File: config.mk
export PLATFORM = ihp-sg13g2
export DESIGN_NAME = apply_iteration_controller
export DESIGN_NICKNAME = d
export VERILOG_FILES = /design/src/rtl/apply_iteration_controller.sv
export SDC_FILE = /design/constraint.sdc
export NUM_CORES = 1
export LEC_CHECK = 0
export ABC_CLOCK_PERIOD_IN_PS = 2500
export BUFFER_PORTS_ARGS = -buffer_cell sg13g2_buf_2
export CORE_MARGIN = 25
export CORE_UTILIZATION = 25
export DETAILED_ROUTE_END_ITERATION = 12
export PLACE_DENSITY = 0.51
export SLEW_MARGIN = 20
export SYNTH_ARGS = -nofsm -noshare
export SYNTH_HDL_FRONTEND = slang
export SYNTH_SLANG_ARGS = --single-unit
export TNS_END_PERCENT = 30
File: constraint.sdc
create_clock -name clk -period 2.5 [get_ports clk]
set_clock_uncertainty 0.05 [all_clocks]
set_input_delay 0.5 -clock clk [delete_from_list [all_inputs] [get_ports clk]]
set_output_delay 0.5 -clock clk [all_outputs]
set_load 0.02 [all_outputs]
File: src/rtl/apply_iteration_controller.sv
// Apply-stage iteration sequencer: launches an iteration, waits for every core
// to report its iteration end, lets late vertex updates drain in, then either
// finishes the run (converged or iteration limit) or flushes the per-core
// pipelines and launches the next iteration.
module apply_iteration_controller #(
    parameter int CORE_NUM        = 32,
    parameter int ITERATION_WIDTH = 8,
    parameter int MAX_ITERATION   = 255,
    parameter int DRAIN_CYCLES    = 4,
    parameter int FLUSH_CYCLES    = 2
) (
    input  logic                       clk,
    input  logic                       rst,
    input  logic                       start,
    input  logic [CORE_NUM-1:0]        front_active_v_updated,
    input  logic [CORE_NUM-1:0]        front_active_v_valid,
    input  logic [CORE_NUM-1:0]        front_iteration_end,
    input  logic [CORE_NUM-1:0]        front_iteration_end_valid,
    output logic [CORE_NUM-1:0]        core_rst,
    output logic                       iteration_start,
    output logic [ITERATION_WIDTH-1:0] iteration_id,
    output logic                       busy,
    output logic                       done,
    output logic                       converged,
    output logic [ITERATION_WIDTH-1:0] total_iterations
);

    localparam int DRAIN_W = (DRAIN_CYCLES > 1) ? $clog2(DRAIN_CYCLES) : 1;
    localparam int FLUSH_W = (FLUSH_CYCLES > 1) ? $clog2(FLUSH_CYCLES) : 1;

    localparam logic [DRAIN_W-1:0]         DRAIN_LOAD = DRAIN_W'(DRAIN_CYCLES - 1);
    localparam logic [FLUSH_W-1:0]         FLUSH_LOAD = FLUSH_W'(FLUSH_CYCLES - 1);
    localparam logic [ITERATION_WIDTH-1:0] LAST_ID    = ITERATION_WIDTH'(MAX_ITERATION - 1);

    typedef enum logic [2:0] {
        ST_IDLE,
        ST_LAUNCH,
        ST_RUN,
        ST_DRAIN,
        ST_FLUSH,
        ST_DONE
    } state_t;

    state_t                     state_q, state_d;
    logic [CORE_NUM-1:0]        end_mask_q, end_mask_d;
    logic                       updated_flag_q, updated_flag_d;
    logic [DRAIN_W-1:0]         drain_cnt_q, drain_cnt_d;
    logic [FLUSH_W-1:0]         flush_cnt_q, flush_cnt_d;
    logic [ITERATION_WIDTH-1:0] iteration_id_q, iteration_id_d;
    logic [ITERATION_WIDTH-1:0] total_iterations_q, total_iterations_d;
    logic                       converged_q, converged_d;
    logic                       done_q, done_d;
    logic                       busy_q, busy_d;
    logic                       iteration_start_q, iteration_start_d;
    logic [CORE_NUM-1:0]        core_rst_q, core_rst_d;

    logic [CORE_NUM-1:0]        new_ends;
    logic                       updated_now;
    logic                       ends_complete;
    logic                       start_accept;
    logic                       drain_expired;
    logic                       flush_expired;
    logic                       at_limit;

    // Qualified per-cycle events and the decision terms shared by the FSM and datapath
    assign new_ends      = front_iteration_end & front_iteration_end_valid;
    assign updated_now   = updated_flag_q | (|(front_active_v_updated & front_active_v_valid));
    assign ends_complete = &(end_mask_q | new_ends);
    assign start_accept  = start && ((state_q == ST_IDLE) || (state_q == ST_DONE));
    assign drain_expired = (state_q == ST_DRAIN) && (drain_cnt_q == '0);
    assign flush_expired = (state_q == ST_FLUSH) && (flush_cnt_q == '0);
    assign at_limit      = (iteration_id_q == LAST_ID);

    // State register
    always_ff @(posedge clk) begin
        if (rst) begin
            state_q <= ST_IDLE;
        end else begin
            state_q <= state_d;
        end
    end

    // Next-state sequencing through launch, run, drain, flush and done
    always_comb begin
        state_d = state_q;
        unique case (state_q)
            ST_IDLE: begin
                if (start) begin
                    state_d = ST_LAUNCH;
                end
            end
            ST_LAUNCH: begin
                state_d = ST_RUN;
            end
            ST_RUN: begin
                if (ends_complete) begin
                    state_d = ST_DRAIN;
                end
            end
            ST_DRAIN: begin
                if (drain_expired) begin
                    if (!updated_now || at_limit) begin
                        state_d = ST_DONE;
                    end else begin
                        state_d = ST_FLUSH;
                    end
                end
            end
            ST_FLUSH: begin
                if (flush_expired) begin
                    state_d = ST_LAUNCH;
                end
            end
            ST_DONE: begin
                if (start) begin
                    state_d = ST_LAUNCH;
                end
            end
            default: begin
                state_d = ST_IDLE;
            end
        endcase
    end

    // Per-iteration accumulation of core ends and vertex-updated results
    always_comb begin
        end_mask_d     = end_mask_q;
        updated_flag_d = updated_flag_q;
        unique case (state_q)
            ST_LAUNCH: begin
                end_mask_d     = '0;
                updated_flag_d = 1'b0;
            end
            ST_RUN: begin
                end_mask_d     = end_mask_q | new_ends;
                updated_flag_d = updated_now;
            end
            ST_DRAIN: begin
                updated_flag_d = updated_now;
            end
            default: begin
                end_mask_d     = end_mask_q;
                updated_flag_d = updated_flag_q;
            end
        endcase
    end

    // Drain and flush down-counters, loaded on entry and decremented to zero
    always_comb begin
        drain_cnt_d = drain_cnt_q;
        flush_cnt_d = flush_cnt_q;
        if ((state_q == ST_RUN) && ends_complete) begin
            drain_cnt_d = DRAIN_LOAD;
        end else if ((state_q == ST_DRAIN) && (drain_cnt_q != '0)) begin
            drain_cnt_d = drain_cnt_q - DRAIN_W'(1);
        end
        if ((state_q == ST_DRAIN) && (state_d == ST_FLUSH)) begin
            flush_cnt_d = FLUSH_LOAD;
        end else if ((state_q == ST_FLUSH) && (flush_cnt_q != '0)) begin
            flush_cnt_d = flush_cnt_q - FLUSH_W'(1);
        end
    end

    // Iteration index and run result; results latch on the way into DONE
    always_comb begin
        iteration_id_d     = iteration_id_q;
        total_iterations_d = total_iterations_q;
        converged_d        = converged_q;
        if (start_accept) begin
            iteration_id_d = '0;
            converged_d    = 1'b0;
        end else if ((state_q == ST_FLUSH) && (state_d == ST_LAUNCH)) begin
            iteration_id_d = iteration_id_q + ITERATION_WIDTH'(1);
        end
        if ((state_q == ST_DRAIN) && (state_d == ST_DONE)) begin
            total_iterations_d = iteration_id_q + ITERATION_WIDTH'(1);
            converged_d        = !updated_now;
        end
    end

    // Output decode from the next state so every output is a plain register
    always_comb begin
        core_rst_d        = '1;
        iteration_start_d = 1'b0;
        busy_d            = 1'b0;
        done_d            = 1'b0;
        unique case (state_d)
            ST_LAUNCH: begin
                core_rst_d        = '0;
                iteration_start_d = 1'b1;
                busy_d            = 1'b1;
            end
            ST_RUN, ST_DRAIN: begin
                core_rst_d = '0;
                busy_d     = 1'b1;
            end
            ST_FLUSH: begin
                busy_d = 1'b1;
            end
            ST_DONE: begin
                done_d = 1'b1;
            end
            default: begin
                core_rst_d = '1;
            end
        endcase
    end

    // Datapath and output registers; reset discards any partial run
    always_ff @(posedge clk) begin
        if (rst) begin
            end_mask_q         <= '0;
            updated_flag_q     <= 1'b0;
            drain_cnt_q        <= '0;
            flush_cnt_q        <= '0;
            iteration_id_q     <= '0;
            total_iterations_q <= '0;
            converged_q        <= 1'b0;
            done_q             <= 1'b0;
            busy_q             <= 1'b0;
            iteration_start_q  <= 1'b0;
            core_rst_q         <= '1;
        end else begin
            end_mask_q         <= end_mask_d;
            updated_flag_q     <= updated_flag_d;
            drain_cnt_q        <= drain_cnt_d;
            flush_cnt_q        <= flush_cnt_d;
            iteration_id_q     <= iteration_id_d;
            total_iterations_q <= total_iterations_d;
            converged_q        <= converged_d;
            done_q             <= done_d;
            busy_q             <= busy_d;
            iteration_start_q  <= iteration_start_d;
            core_rst_q         <= core_rst_d;
        end
    end

    assign core_rst         = core_rst_q;
    assign iteration_start  = iteration_start_q;
    assign iteration_id     = iteration_id_q;
    assign busy             = busy_q;
    assign done             = done_q;
    assign converged        = converged_q;
    assign total_iterations = total_iterations_q;

endmodule

==> impl_results.md, run 1 <==
* Slew headroom at 81.3%
* N_taps at 0
* Slowest-stage cell, CP: nor4_1
* Most numerous cell in the Yosys netlist: a21oi_1
* Mapped Cells at 392
* Root Driver: buf_8
* Reg2reg end: total_iterations[0]
* # rows at 40
* Initial antenna violation count at 0
* Cells resized by post-CTS repair at 0
* Antenna Cells at 0
* Drt via density at 5.18
* Final setup TNS at 0 ns
* Layout cell share with drive strength beyond 1 at 31.8%
* Clk buf depth at 2
* Clock Latency Late Sink at 0.29 ns
* DR WL Metal3 at 9380 um
* Synth Flop Type: dfrbpq_1
* Min-Delay Path Class: reg2reg
* Worst Path Required at 2.60 ns
* CTS tree: done
* CP delay by family, top: simple AND/OR/NAND/NOR gates
* Yosys warnings at 1
* Metal4 WL at 121 um
* Peak Freq at 581 MHz
* WL/cell at 27.7 um
* Cell Pwr Density at 337 nW/um^2
* Max Slew Vio Count at 0
* Syn_area_per_cell at 15.4 um^2
* Vias in the first global route at about 3600
* DR vias at between 3000 and 4000
* Residual DRC count at 0
* Initial core utilization at 25.8%
* Core area at 23400 um^2
* Final count of negative-setup-slack endpoints at 0
* Sequential cell area fraction in the yosys report at about half
* Min-Delay Endpoint: end_mask_q[31]
* Peak supply drop at 0.00713 V
* H-tree depth at 4
* I/O pins at 183
* Hold Crit Depth at 2
* Crit path max fanout at 4
* Fin Hold WS at 0.247 ns
* Period minus WS final at 1.72 ns
* Dpl hpwl at 15000 um
* Final Hold Vio Count at 0
* Critical path's most frequent cell: nor4_1
* First-pass DRT Iterations at 4
* Die area at 42200 um^2
* Total CTS buffers at 17
* Hold_buf cts at 0
* Worst-margin pin slew at 0.468 ns
* CP startpoint kind: input pin
* CTS sink cnt at 60
* Failing checks: max-fanout violations
* Area Overhead vs Synth at 44.4%
* Leakage dissipation at approximately 960 nW
* Number of distinct library cells after synthesis at 30
* R2R depth at 7
* Grt ovf at 0
* Metal2 Wirelength at 8010 um
* # port buffers at 182
* CP Class: in2reg
* Drt initial violations at roughly 130
* Pins over their fanout limit at 1
* Largest net degree at the start of global routing at 17
* Final Routed Wirelength at 17500 um
* RSZ-0062 raised after global routing: false
* Period utilization at 68.8%
* Crit path buf inv count at 1
* Worst-path clk slew at around 0.030 ns
* Cell taking the most area after synthesis: dfrbpq_1
* Placed Area at 7940 um^2
* Max-cap violations at 0
* Status: finished, violations left
* Number of fill cells at 1510
* Post-route antenna net violation count at 0
* Post-route cell area at between 8000 and 9000 um^2
* Crit path DAT at approximately 1.8 ns
* Hold_sp: end_mask_q[31]
* Die width at 205 um
* Synth top cells by count: 72 x a21oi_1, 60 x dfrbpq_1, 46 x nand2_1, 42 x buf_1, 37 x nand3_1
* Cells along the critical path: buf_2 -> a21oi_1 -> nor4_1 -> nand4_1 -> nor4_1 -> nor2_1 -> nor3_1
* Reg-to-reg startpoint: state_q[0]
* Final nets at 762
* Total Routing Usage GR at 5.50%
* Synthesized cell area at roughly 6000 um^2
* Critical path capture point type: flip-flop
* Worst stage delay on the critical path at 0.37 ns
* R2R setup slack at 0.81 ns
* Main area contributors after synthesis: dfrbpq_1 49%, a21oi_1 11%, nand3_1 5.6%, nand2_1 5.5%, buf_1 5.1%
* Die Ht at slightly above 200 um
* Postcts setup bufs at 0
* Post-synthesis register bit count at 60
* Placer Congestion at 0.634
* Yosys top cell area share at 48.7%
* First-pass GRT wire length at 25400 um
==> metrics by stage <==
step                      cells  total power, W  utilization, %  worst slack, ns
after floorplan             451         0.00148               -            0.966
after global placement      612         0.00161            34.0            0.486
after detailed placement    612         0.00162            34.0            0.444
after CTS                   633         0.00296            37.3            0.742
after global routing        633         0.00303            37.3            0.600
final                       633         0.00293            37.3            0.779
==> kinds of logic (layout without fill, tap and decap cells) <==
kind of cell	count (synthesis)	in the layout	share of synthesized area, %
simple gates	156	156	22.6
mux	8	8	2.44
xor+xnor	16	16	3.85
compound gates	101	101	16.0
other cells	1	60	0.120
buf+inv	50	232	6.23
flops	60	60	48.7
==> area by class of cell <==
type | instances | area (um^2) | share of cell area [%]
multi-input cells | 281 | 2710 | 31.1
inverters | 5 | 27.2 | 0.313
tie cells | 60 | 435 | 5.00
repair buffers | 206 | 1830 | 21.0
clock inverters | 4 | 21.8 | 0.250
flip-flops and latches | 60 | 2940 | 33.8
clock buffers | 17 | 749 | 8.60
==> registers in the layout (all words and copies together), names as in the netlist <==
register,flops
end_mask_q,32
iteration_id,8
total_iterations,8
state_q,3
drain_cnt_q,2
busy,1
converged,1
core_rst,1
done,1
flush_cnt_q,1
iteration_start,1
updated_flag_q,1
==> placed cells by master, fill, tap and decap left out, drive strengths merged, types with 2 or more instances in the layout <==
cell type and instances:
a21o 3, a21oi 72, a221oi 2, a22oi 16
and4 2, buf 223, dfrbpq 60, inv 9
mux2 8, nand2 46, nand2b 7, nand3 37
nand4 5, nor2 20, nor2b 11, nor3 9
nor4 9, o21ai 8, or2 2, or3 2
or4 3, tiehi 60, xnor2 8, xor2 8
==> power by group <==
group | total [W] | switching [W] | internal (W)
sequential | 0.00134 | 0.0000103 | 0.00133
clock | 0.00133 | 0.000365 | 0.000960
combinational | 0.000267 | 0.000151 | 0.000116
==> layer usage <==
| metal | vias to the layer above | part of all wire [%] | track usage (%) |
|---|---|---|---|
| Metal5 | - | 0 | 0 |
| Metal2 | 1415 | 46 | 11.7 |
| Metal4 | 0 | 0.69 | 0 |
| Metal1 | 1831 | - | - |
| Metal3 | 32 | 54 | 10.4 |
==> worst register-to-register path: stages, from the launching register on <==
cell	delay, ns
dfrbpq_1	0.27
nand3b_1	0.28
or2_1	0.18
or3_1	0.18
o21ai_1	0.10
buf_1	0.23
mux2_2	0.23
nor2_1	0.05
==> how the worst max path moves through the flow <==
stage                             startpoint                   to  cells after the start
2_1_floorplan       front_active_v_valid[12]  total_iterations[1]                      7
3_3_place_gp   front_iteration_end_valid[28]      iteration_start                      7
3_5_place_dp   front_iteration_end_valid[28]      iteration_start                      7
4_1_cts        front_iteration_end_valid[28]      iteration_start                      7
5_1_grt        front_iteration_end_valid[28]                 done                      7
6_report       front_iteration_end_valid[28]      iteration_start                      7
Power figures use the tool's default switching activity.
==> inputs of run 2 (changes only) <==
--- a/config.mk
+++ b/config.mk
@@ -5,7 +5,7 @@
 export SDC_FILE = /design/constraint.sdc
 export NUM_CORES = 1
 export LEC_CHECK = 0
-export ABC_CLOCK_PERIOD_IN_PS = 2500
+export ABC_CLOCK_PERIOD_IN_PS = 1790
 export BUFFER_PORTS_ARGS = -buffer_cell sg13g2_buf_2
 export CORE_MARGIN = 25
 export CORE_UTILIZATION = 25
==> constraint.sdc (replaced) <==
create_clock -name clk -period 1.79 [get_ports clk]
set_clock_uncertainty 0.05 [all_clocks]
set_input_delay 0.358 -clock clk [delete_from_list [all_inputs] [get_ports clk]]
set_output_delay 0.358 -clock clk [all_outputs]
set_load 0.02 [all_outputs]
==> run 2 against run 1 <==
The run still ends with max-fanout violations unresolved. Hold slack got worse by 0.047 ns. Wire length is 0.18% higher. Critical path depth shrank 3. Die area stayed put. Largest power group unchanged.
==> impl_results.md, run 2 (same netlist as run 1, synthesis figures left out) <==
* Slowest-stage cell, CP: dfrbpq_1 (was nor4_1)
* Worst-path clk slew at 0.03 ns (about the same)
* CP Class: reg2out (was in2reg)
* Clk buf depth at 2 (unchanged)
* Worst-margin pin slew at 0.421 ns (was 0.468 ns)
* Drt via density at 5.20 (was 5.18)
* Max-cap violations at 0 (unchanged)
* Post-route antenna net violation count at 0 (unchanged)
* Final setup TNS at 0 ns (unchanged)
* Reg2reg end: total_iterations[0] (unchanged)
* I/O pins at 183 (unchanged)
* Top reg by flops: end_mask_q (unchanged)
* # rows at 40 (unchanged)
* Metal4 WL at 108 um (was 121 um)
* Die area at 42200 um^2 (unchanged)
* Root Driver: buf_8 (unchanged)
* Final count of negative-setup-slack endpoints at 0 (unchanged)
* Cell Pwr Density at 468 nW/um^2 (was 337 nW/um^2)
* Hold_buf cts at 0 (unchanged)
* CP startpoint kind: flip-flop (was input pin)
* Postcts setup bufs at 0 (unchanged)
* Max reg flops at 32 (unchanged)
* Final Routed Wirelength at 17500 um (about the same)
* Commonest non-fill, non-tap cells in the layout: 185 x buf_2, 72 x a21oi_1, 60 x dfrbpq_1, 60 x tiehi, 46 x nand2_1 (was 183 x buf_2, 72 x a21oi_1, 60 x dfrbpq_1, 60 x tiehi, 46 x nand2_1)
* Peak Freq at 637 MHz
* Drt initial violations at 145 (was 126)
* Leakage dissipation at 958 nW (was 964 nW)
* Period utilization at around 88%
* # port buffers at 182 (unchanged)
* Max Slew Vio Count at 0 (unchanged)
* Failing checks: max-fanout violations (unchanged)
* DR WL Metal3 at 9370 um (was 9380 um)
* Area of the multi-input gates at 2710 um^2 (unchanged)
* Worst Path Required at 1.38 ns (was 2.60 ns)
* RSZ-0062 raised after global routing: false (unchanged)
* Final nets at 768 (was 762)
* Metal4 Use GR at 0% (unchanged)
* R2R depth at 9 (was 7)
* Global routing's busiest layer: Metal2 (unchanged)
* Cells resized by post-CTS repair at 0 (unchanged)
* Min-Delay Path Class: in2reg (was reg2reg)
* Clock Latency Late Sink at 0.29 ns (about the same)
* Initial antenna violation count at 0 (unchanged)
* Residual DRC count at 0 (unchanged)
* Total CTS buffers at 17 (unchanged)
* Min-Delay Endpoint: end_mask_q[24] (was end_mask_q[31])
* CTS tree: done (unchanged)
* WL/cell at 27.5 um (was 27.7 um)
* Largest net degree at the start of global routing at 17 (unchanged)
* Pins over their fanout limit at 1 (unchanged)
* Placer Congestion at 0.640 (was 0.634)
* Core area at 23400 um^2 (unchanged)
* Grt ovf at 0 (unchanged)
* Reg-to-reg startpoint: state_q[2] (was state_q[0])
* Metal2 Wirelength at 8060 um (was 8010 um)
* CTS sink cnt at 60 (unchanged)
* Hold_sp: front_iteration_end[24] (was end_mask_q[31])
* Total Routing Usage GR at 5.51% (was 5.50%)
* Antenna Cells at 0 (unchanged)
* Register area at 2940 um^2 (unchanged)
* H-tree depth at 4 (unchanged)
* Period minus WS final at 1.57 ns
* Number of fill cells at 1522 (was 1510)
* Die Ht at 205 um (unchanged)
* Critical path capture point type: primary output (was flip-flop)
* Initial core utilization at 25.8% (unchanged)
* Status: finished, violations left (unchanged)
* N_taps at 0 (unchanged)
* Slew headroom at 83.2% (was 81.3%)
* First-pass DRT Iterations at 4 (unchanged)
* Vias in the first global route at 3569 (was 3563)
* Final Hold Vio Count at 0 (unchanged)
* DR vias at 3320 (was 3278)
* Critical path's most frequent cell: buf_1 (was nor4_1)
* Cells along the critical path: buf_1 -> buf_1 -> buf_1 -> buf_2 (was buf_2 -> a21oi_1 -> nor4_1 -> nand4_1 -> nor4_1 -> nor2_1 -> nor3_1)
* Layout cell share with drive strength beyond 1 at 31.8% (about the same)
* Crit path max fanout at 8 (was 4)
* GR Layer Usage Metal2 at 11.6% (was 11.7%)
* Worst stage delay on the critical path at 0.23 ns (was 0.37 ns)
* GR Util Metal3 at 10.5% (was 10.4%)
* Hold Crit Depth at 3 (was 2)
* Commonest non-fill, non-tap cell in the layout: buf_2 (unchanged)
* First-pass GRT wire length at 25400 um (about the same)
* Peak supply drop at 0.0117 V (was 0.00713 V)
* R2R setup slack at 0.30 ns (was 0.81 ns)
* Dpl hpwl at 15000 um (about the same)
* Die width at 205 um (unchanged)
* Area Overhead vs Synth at 45.2% (was 44.4%)
* Fin Hold WS at 0.199 ns (was 0.247 ns)
* Crit path DAT at 1.16 ns (was 1.82 ns)
## run 2: cell types whose count changed in the layout (fill, tap and decap cells not counted)
| cell | delta |
|---|---|
| buf_1 | +4 |
| buf_2 | +2 |
## run 2: worst max path at each step
stage / to / start / slack [ns] / cells past startpoint
6_report: core_rst[28] / core_rst[30] / 0.22 / 4
5_1_grt: core_rst[16] / core_rst[30] / 0.12 / 4
4_1_cts: core_rst[10] / core_rst[30] / 0.20 / 4
3_5_place_dp: total_iterations[0] / front_active_v_valid[26] / 0.13 / 8
3_3_place_gp: total_iterations[1] / front_active_v_valid[26] / 0.17 / 8
2_1_floorplan: total_iterations[1] / front_active_v_valid[12] / 0.40 / 7
## run 2: final cells by class
type,instances,share of cell area [%]
clock buffer,17,8.56
inverter,5,0.311
clock inverter,4,0.249
tie,60,4.97
multi-input combinational,281,30.9
timing repair buffer,212,21.4
sequential,60,33.6
## run 2: power breakdown
part	total [W]	internal, W	switching [W]
combinational	0.000373	0.000163	0.000210
clock	0.00185	0.00134	0.000510
sequential	0.00187	0.00186	0.0000153
## run 2: through the flow
step / total power, W / worst slack, ns / cell area [um^2] / instances / utilization [%]
2_1_floorplan: 0.00207 / 0.398 / 6460 / 451 / -
3_3_place_gp: 0.00226 / 0.167 / 7990 / 618 / 34.2
3_5_place_dp: 0.00226 / 0.130 / 7990 / 618 / 34.2
4_1_cts: 0.00414 / 0.201 / 8760 / 639 / 37.5
5_1_grt: 0.00424 / 0.116 / 8760 / 639 / 37.5
6_report: 0.00410 / 0.220 / 8760 / 639 / 37.5
## run 2: worst max-delay path, delay by kind of cell, from the launching register on
family,cells,cell delay [ns]
buf+inv,4,0.65
flops,1,0.23
## run 2: layer usage
layer / vias to the layer above / part of all wire (%)
Metal1: 1848 / -
Metal2: 1449 / 46
Metal3: 23 / 53
Metal4: 0 / 0.62
Metal5: - / 0
==> inputs of run 3 (changes only) <==
--- a/config.mk
+++ b/config.mk
@@ -7,6 +7,7 @@
 export LEC_CHECK = 0
 export ABC_CLOCK_PERIOD_IN_PS = 1790
 export BUFFER_PORTS_ARGS = -buffer_cell sg13g2_buf_2
+export CORE_ASPECT_RATIO = 1.25
 export CORE_MARGIN = 25
 export CORE_UTILIZATION = 25
 export DETAILED_ROUTE_END_ITERATION = 12
==> run 3 against run 2 <==
The flow still finishes with violations (max-fanout violations). Worst setup slack gained 0.0028 ns. Sequential cell count unchanged. Cell area decreased by 0.15%. Wire length rose by 2.6%. Global-route usage grew 0.22 points. Critical path type unchanged. Clock-buffer cell count unchanged. Register-to-register slack got worse by 0.04 ns. Hold slack got worse by 0.014 ns. Maximum frequency is 0.18% higher.
==> impl_results.md, run 3 (same netlist as run 1, synthesis figures left out) <==
* Status: finished, violations left (unchanged)
* Failing checks: max-fanout violations (unchanged)
* GR Util Metal3 at 9.08% (was 10.5%)
* Setup slack after layout at 0.223 ns (was 0.220 ns)
* Global routing's busiest layer: Metal2 (unchanged)
* I/O pins at 183 (unchanged)
* Final Hold Vio Count at 0 (unchanged)
* Drt via density at 5.21 (was 5.20)
* Total CTS buffers at 17 (unchanged)
* Final nets at 765 (was 768)
* Cell Pwr Density at 468 nW/um^2 (about the same)
* Critical path capture point type: primary output (unchanged)
* Finished Layout Cells at 636 (was 639)
* CTS tree: done (unchanged)
* # rows at 45 (was 40)
* Vias in the first global route at 3551 (was 3569)
* Max reg flops at 32 (unchanged)
* Post-route antenna net violation count at 0 (unchanged)
* Clock Latency Late Sink at 0.29 ns (about the same)
* Metal4 Use GR at 0.207% (was 0%)
* Power Total at 0.00409 W (was 0.00410 W)
* Commonest non-fill, non-tap cells in the layout: 190 x buf_2, 72 x a21oi_1, 60 x dfrbpq_1, 60 x tiehi, 46 x nand2_1 (was 185 x buf_2, 72 x a21oi_1, 60 x dfrbpq_1, 60 x tiehi, 46 x nand2_1)
* GR Layer Usage Metal2 at 14.2% (was 11.6%)
* Final Routed Wirelength at 18000 um (was 17500 um)
* Setup WS pre-CTS at 0.0225 ns (was 0.130 ns)
* Placed cells at 615 (was 618)
* Total Routing Usage GR at 5.73% (was 5.51%)
* Metal4 WL at 238 um (was 108 um)
* Final count of negative-setup-slack endpoints at 0 (unchanged)
* Worst-path clk slew at 0.03 ns (about the same)
* Top reg by flops: end_mask_q (unchanged)
* Placer Congestion at 0.611 (was 0.640)
* Crit path max fanout at 8 (unchanged)
* Post-layout util at 37.2% (was 37.5%)
* H-tree depth at 4 (unchanged)
* Crit path DAT at 1.16 ns (about the same)
* Commonest non-fill, non-tap cell in the layout: buf_2 (unchanged)
* Initial antenna violation count at 0 (unchanged)
* Root Driver: buf_8 (unchanged)
* RSZ-0062 raised after global routing: false (unchanged)
* Pins over their fanout limit at 1 (unchanged)
* Peak Freq at 638 MHz (was 637 MHz)
* Layout cell share with drive strength beyond 1 at 32.7% (was 31.8%)
* Max-cap violations at 0 (unchanged)
* Peak supply drop at 0.00631 V (was 0.0117 V)
* CTS sink cnt at 60 (unchanged)
* Die area at 42300 um^2 (was 42200 um^2)
* Clk buf depth at 2 (unchanged)
* Die width at 189 um (was 205 um)
* Die Ht at 224 um (was 205 um)
* CP startpoint kind: flip-flop (unchanged)
* DR vias at 3313 (was 3320)
* Core area at 23500 um^2 (was 23400 um^2)
* WL/cell at 28.3 um (was 27.5 um)
* CP Class: reg2out (unchanged)
* Largest net degree at the start of global routing at 17 (unchanged)
* Worst-margin pin slew at 0.404 ns (was 0.421 ns)
* Cells resized by post-CTS repair at 0 (unchanged)
* Period utilization at 87.6% (was 87.7%)
* Antenna Cells at 0 (unchanged)
* First-pass GRT wire length at 26400 um (was 25400 um)
* Drt initial violations at 139 (was 145)
* Hold_buf cts at 0 (unchanged)
* DR WL Metal3 at 8100 um (was 9370 um)
* Slew headroom at 83.9% (was 83.2%)
* Residual DRC count at 0 (unchanged)
* Area Overhead vs Synth at 45.0% (was 45.2%)
* Period minus WS final at 1.57 ns (about the same)
* Worst Path Required at 1.38 ns (about the same)
* Dpl hpwl at 15400 um (was 15000 um)
* Leakage dissipation at 970 nW (was 958 nW)
* Postcts setup bufs at 0 (unchanged)
* Final setup TNS at 0 ns (unchanged)
* # port buffers at 182 (unchanged)
* Initial core utilization at 25.6% (was 25.8%)
* Max Slew Vio Count at 0 (unchanged)
* Metal2 Wirelength at 9670 um (was 8060 um)
* First-pass DRT Iterations at 4 (unchanged)
* N_taps at 0 (unchanged)
* Min-Delay Path Class: in2reg (unchanged)
* Number of fill cells at 1528 (was 1522)
* Grt ovf at 0 (unchanged)
## run 3: cell types whose count changed in the layout (fill, tap and decap cells not counted)
cell,previous run,this run
buf_1,27,19
buf_2,185,190
## run 3: path summary, 6_finish.rpt
check,endpoint,slack (ns),start,cells after the start
min reg2reg,end_mask_q[14],0.24,end_mask_q[14],2
max,core_rst[28],0.22,core_rst[30],4
min,converged,0.19,rst,2
max reg2reg,total_iterations[0],0.26,state_q[2],9
## run 3: worst max-delay path, stage by stage, from the launching register on
cell and delay, ns:
dfrbpq_1 0.24, buf_1 0.17, buf_1 0.16, buf_1 0.16, buf_2 0.14
## run 3: cell type report
type / instances / area (um^2) / area share (%)
Clock inverter: 4 / 21.8 / 0.249
Clock buffer: 17 / 749 / 8.57
Timing Repair Buffer: 209 / 1860 / 21.3
Multi-Input combinational cell: 281 / 2710 / 31.0
Inverter: 5 / 27.2 / 0.311
Tie cell: 60 / 435 / 4.98
Sequential cell: 60 / 2940 / 33.6
## run 3: per-layer routing
metal | share of wire [%] | vias to the layer above
Metal5 | 0 | -
Metal4 | 1.3 | 0
Metal1 | - | 1839
Metal2 | 54 | 1441
Metal3 | 45 | 33
## run 3: where the power goes
| part | switching (W) | total [W] | internal, W |
|---|---|---|---|
| registers | 0.0000152 | 0.00187 | 0.00186 |
| logic | 0.000212 | 0.000375 | 0.000163 |
| clock network | 0.000506 | 0.00185 | 0.00134 |
| total | 0.000733 | 0.00409 | 0.00336 |
## run 3: per-stage QoR
| step | area (um^2) | hold WS [ns] |
|---|---|---|
| floorplan | 6460 | 0.228 |
| global placement | 7970 | 0.234 |
| detailed placement | 7970 | 0.241 |
| CTS | 8740 | 0.175 |
| global route | 8740 | 0.175 |
| finish | 8740 | 0.185 |
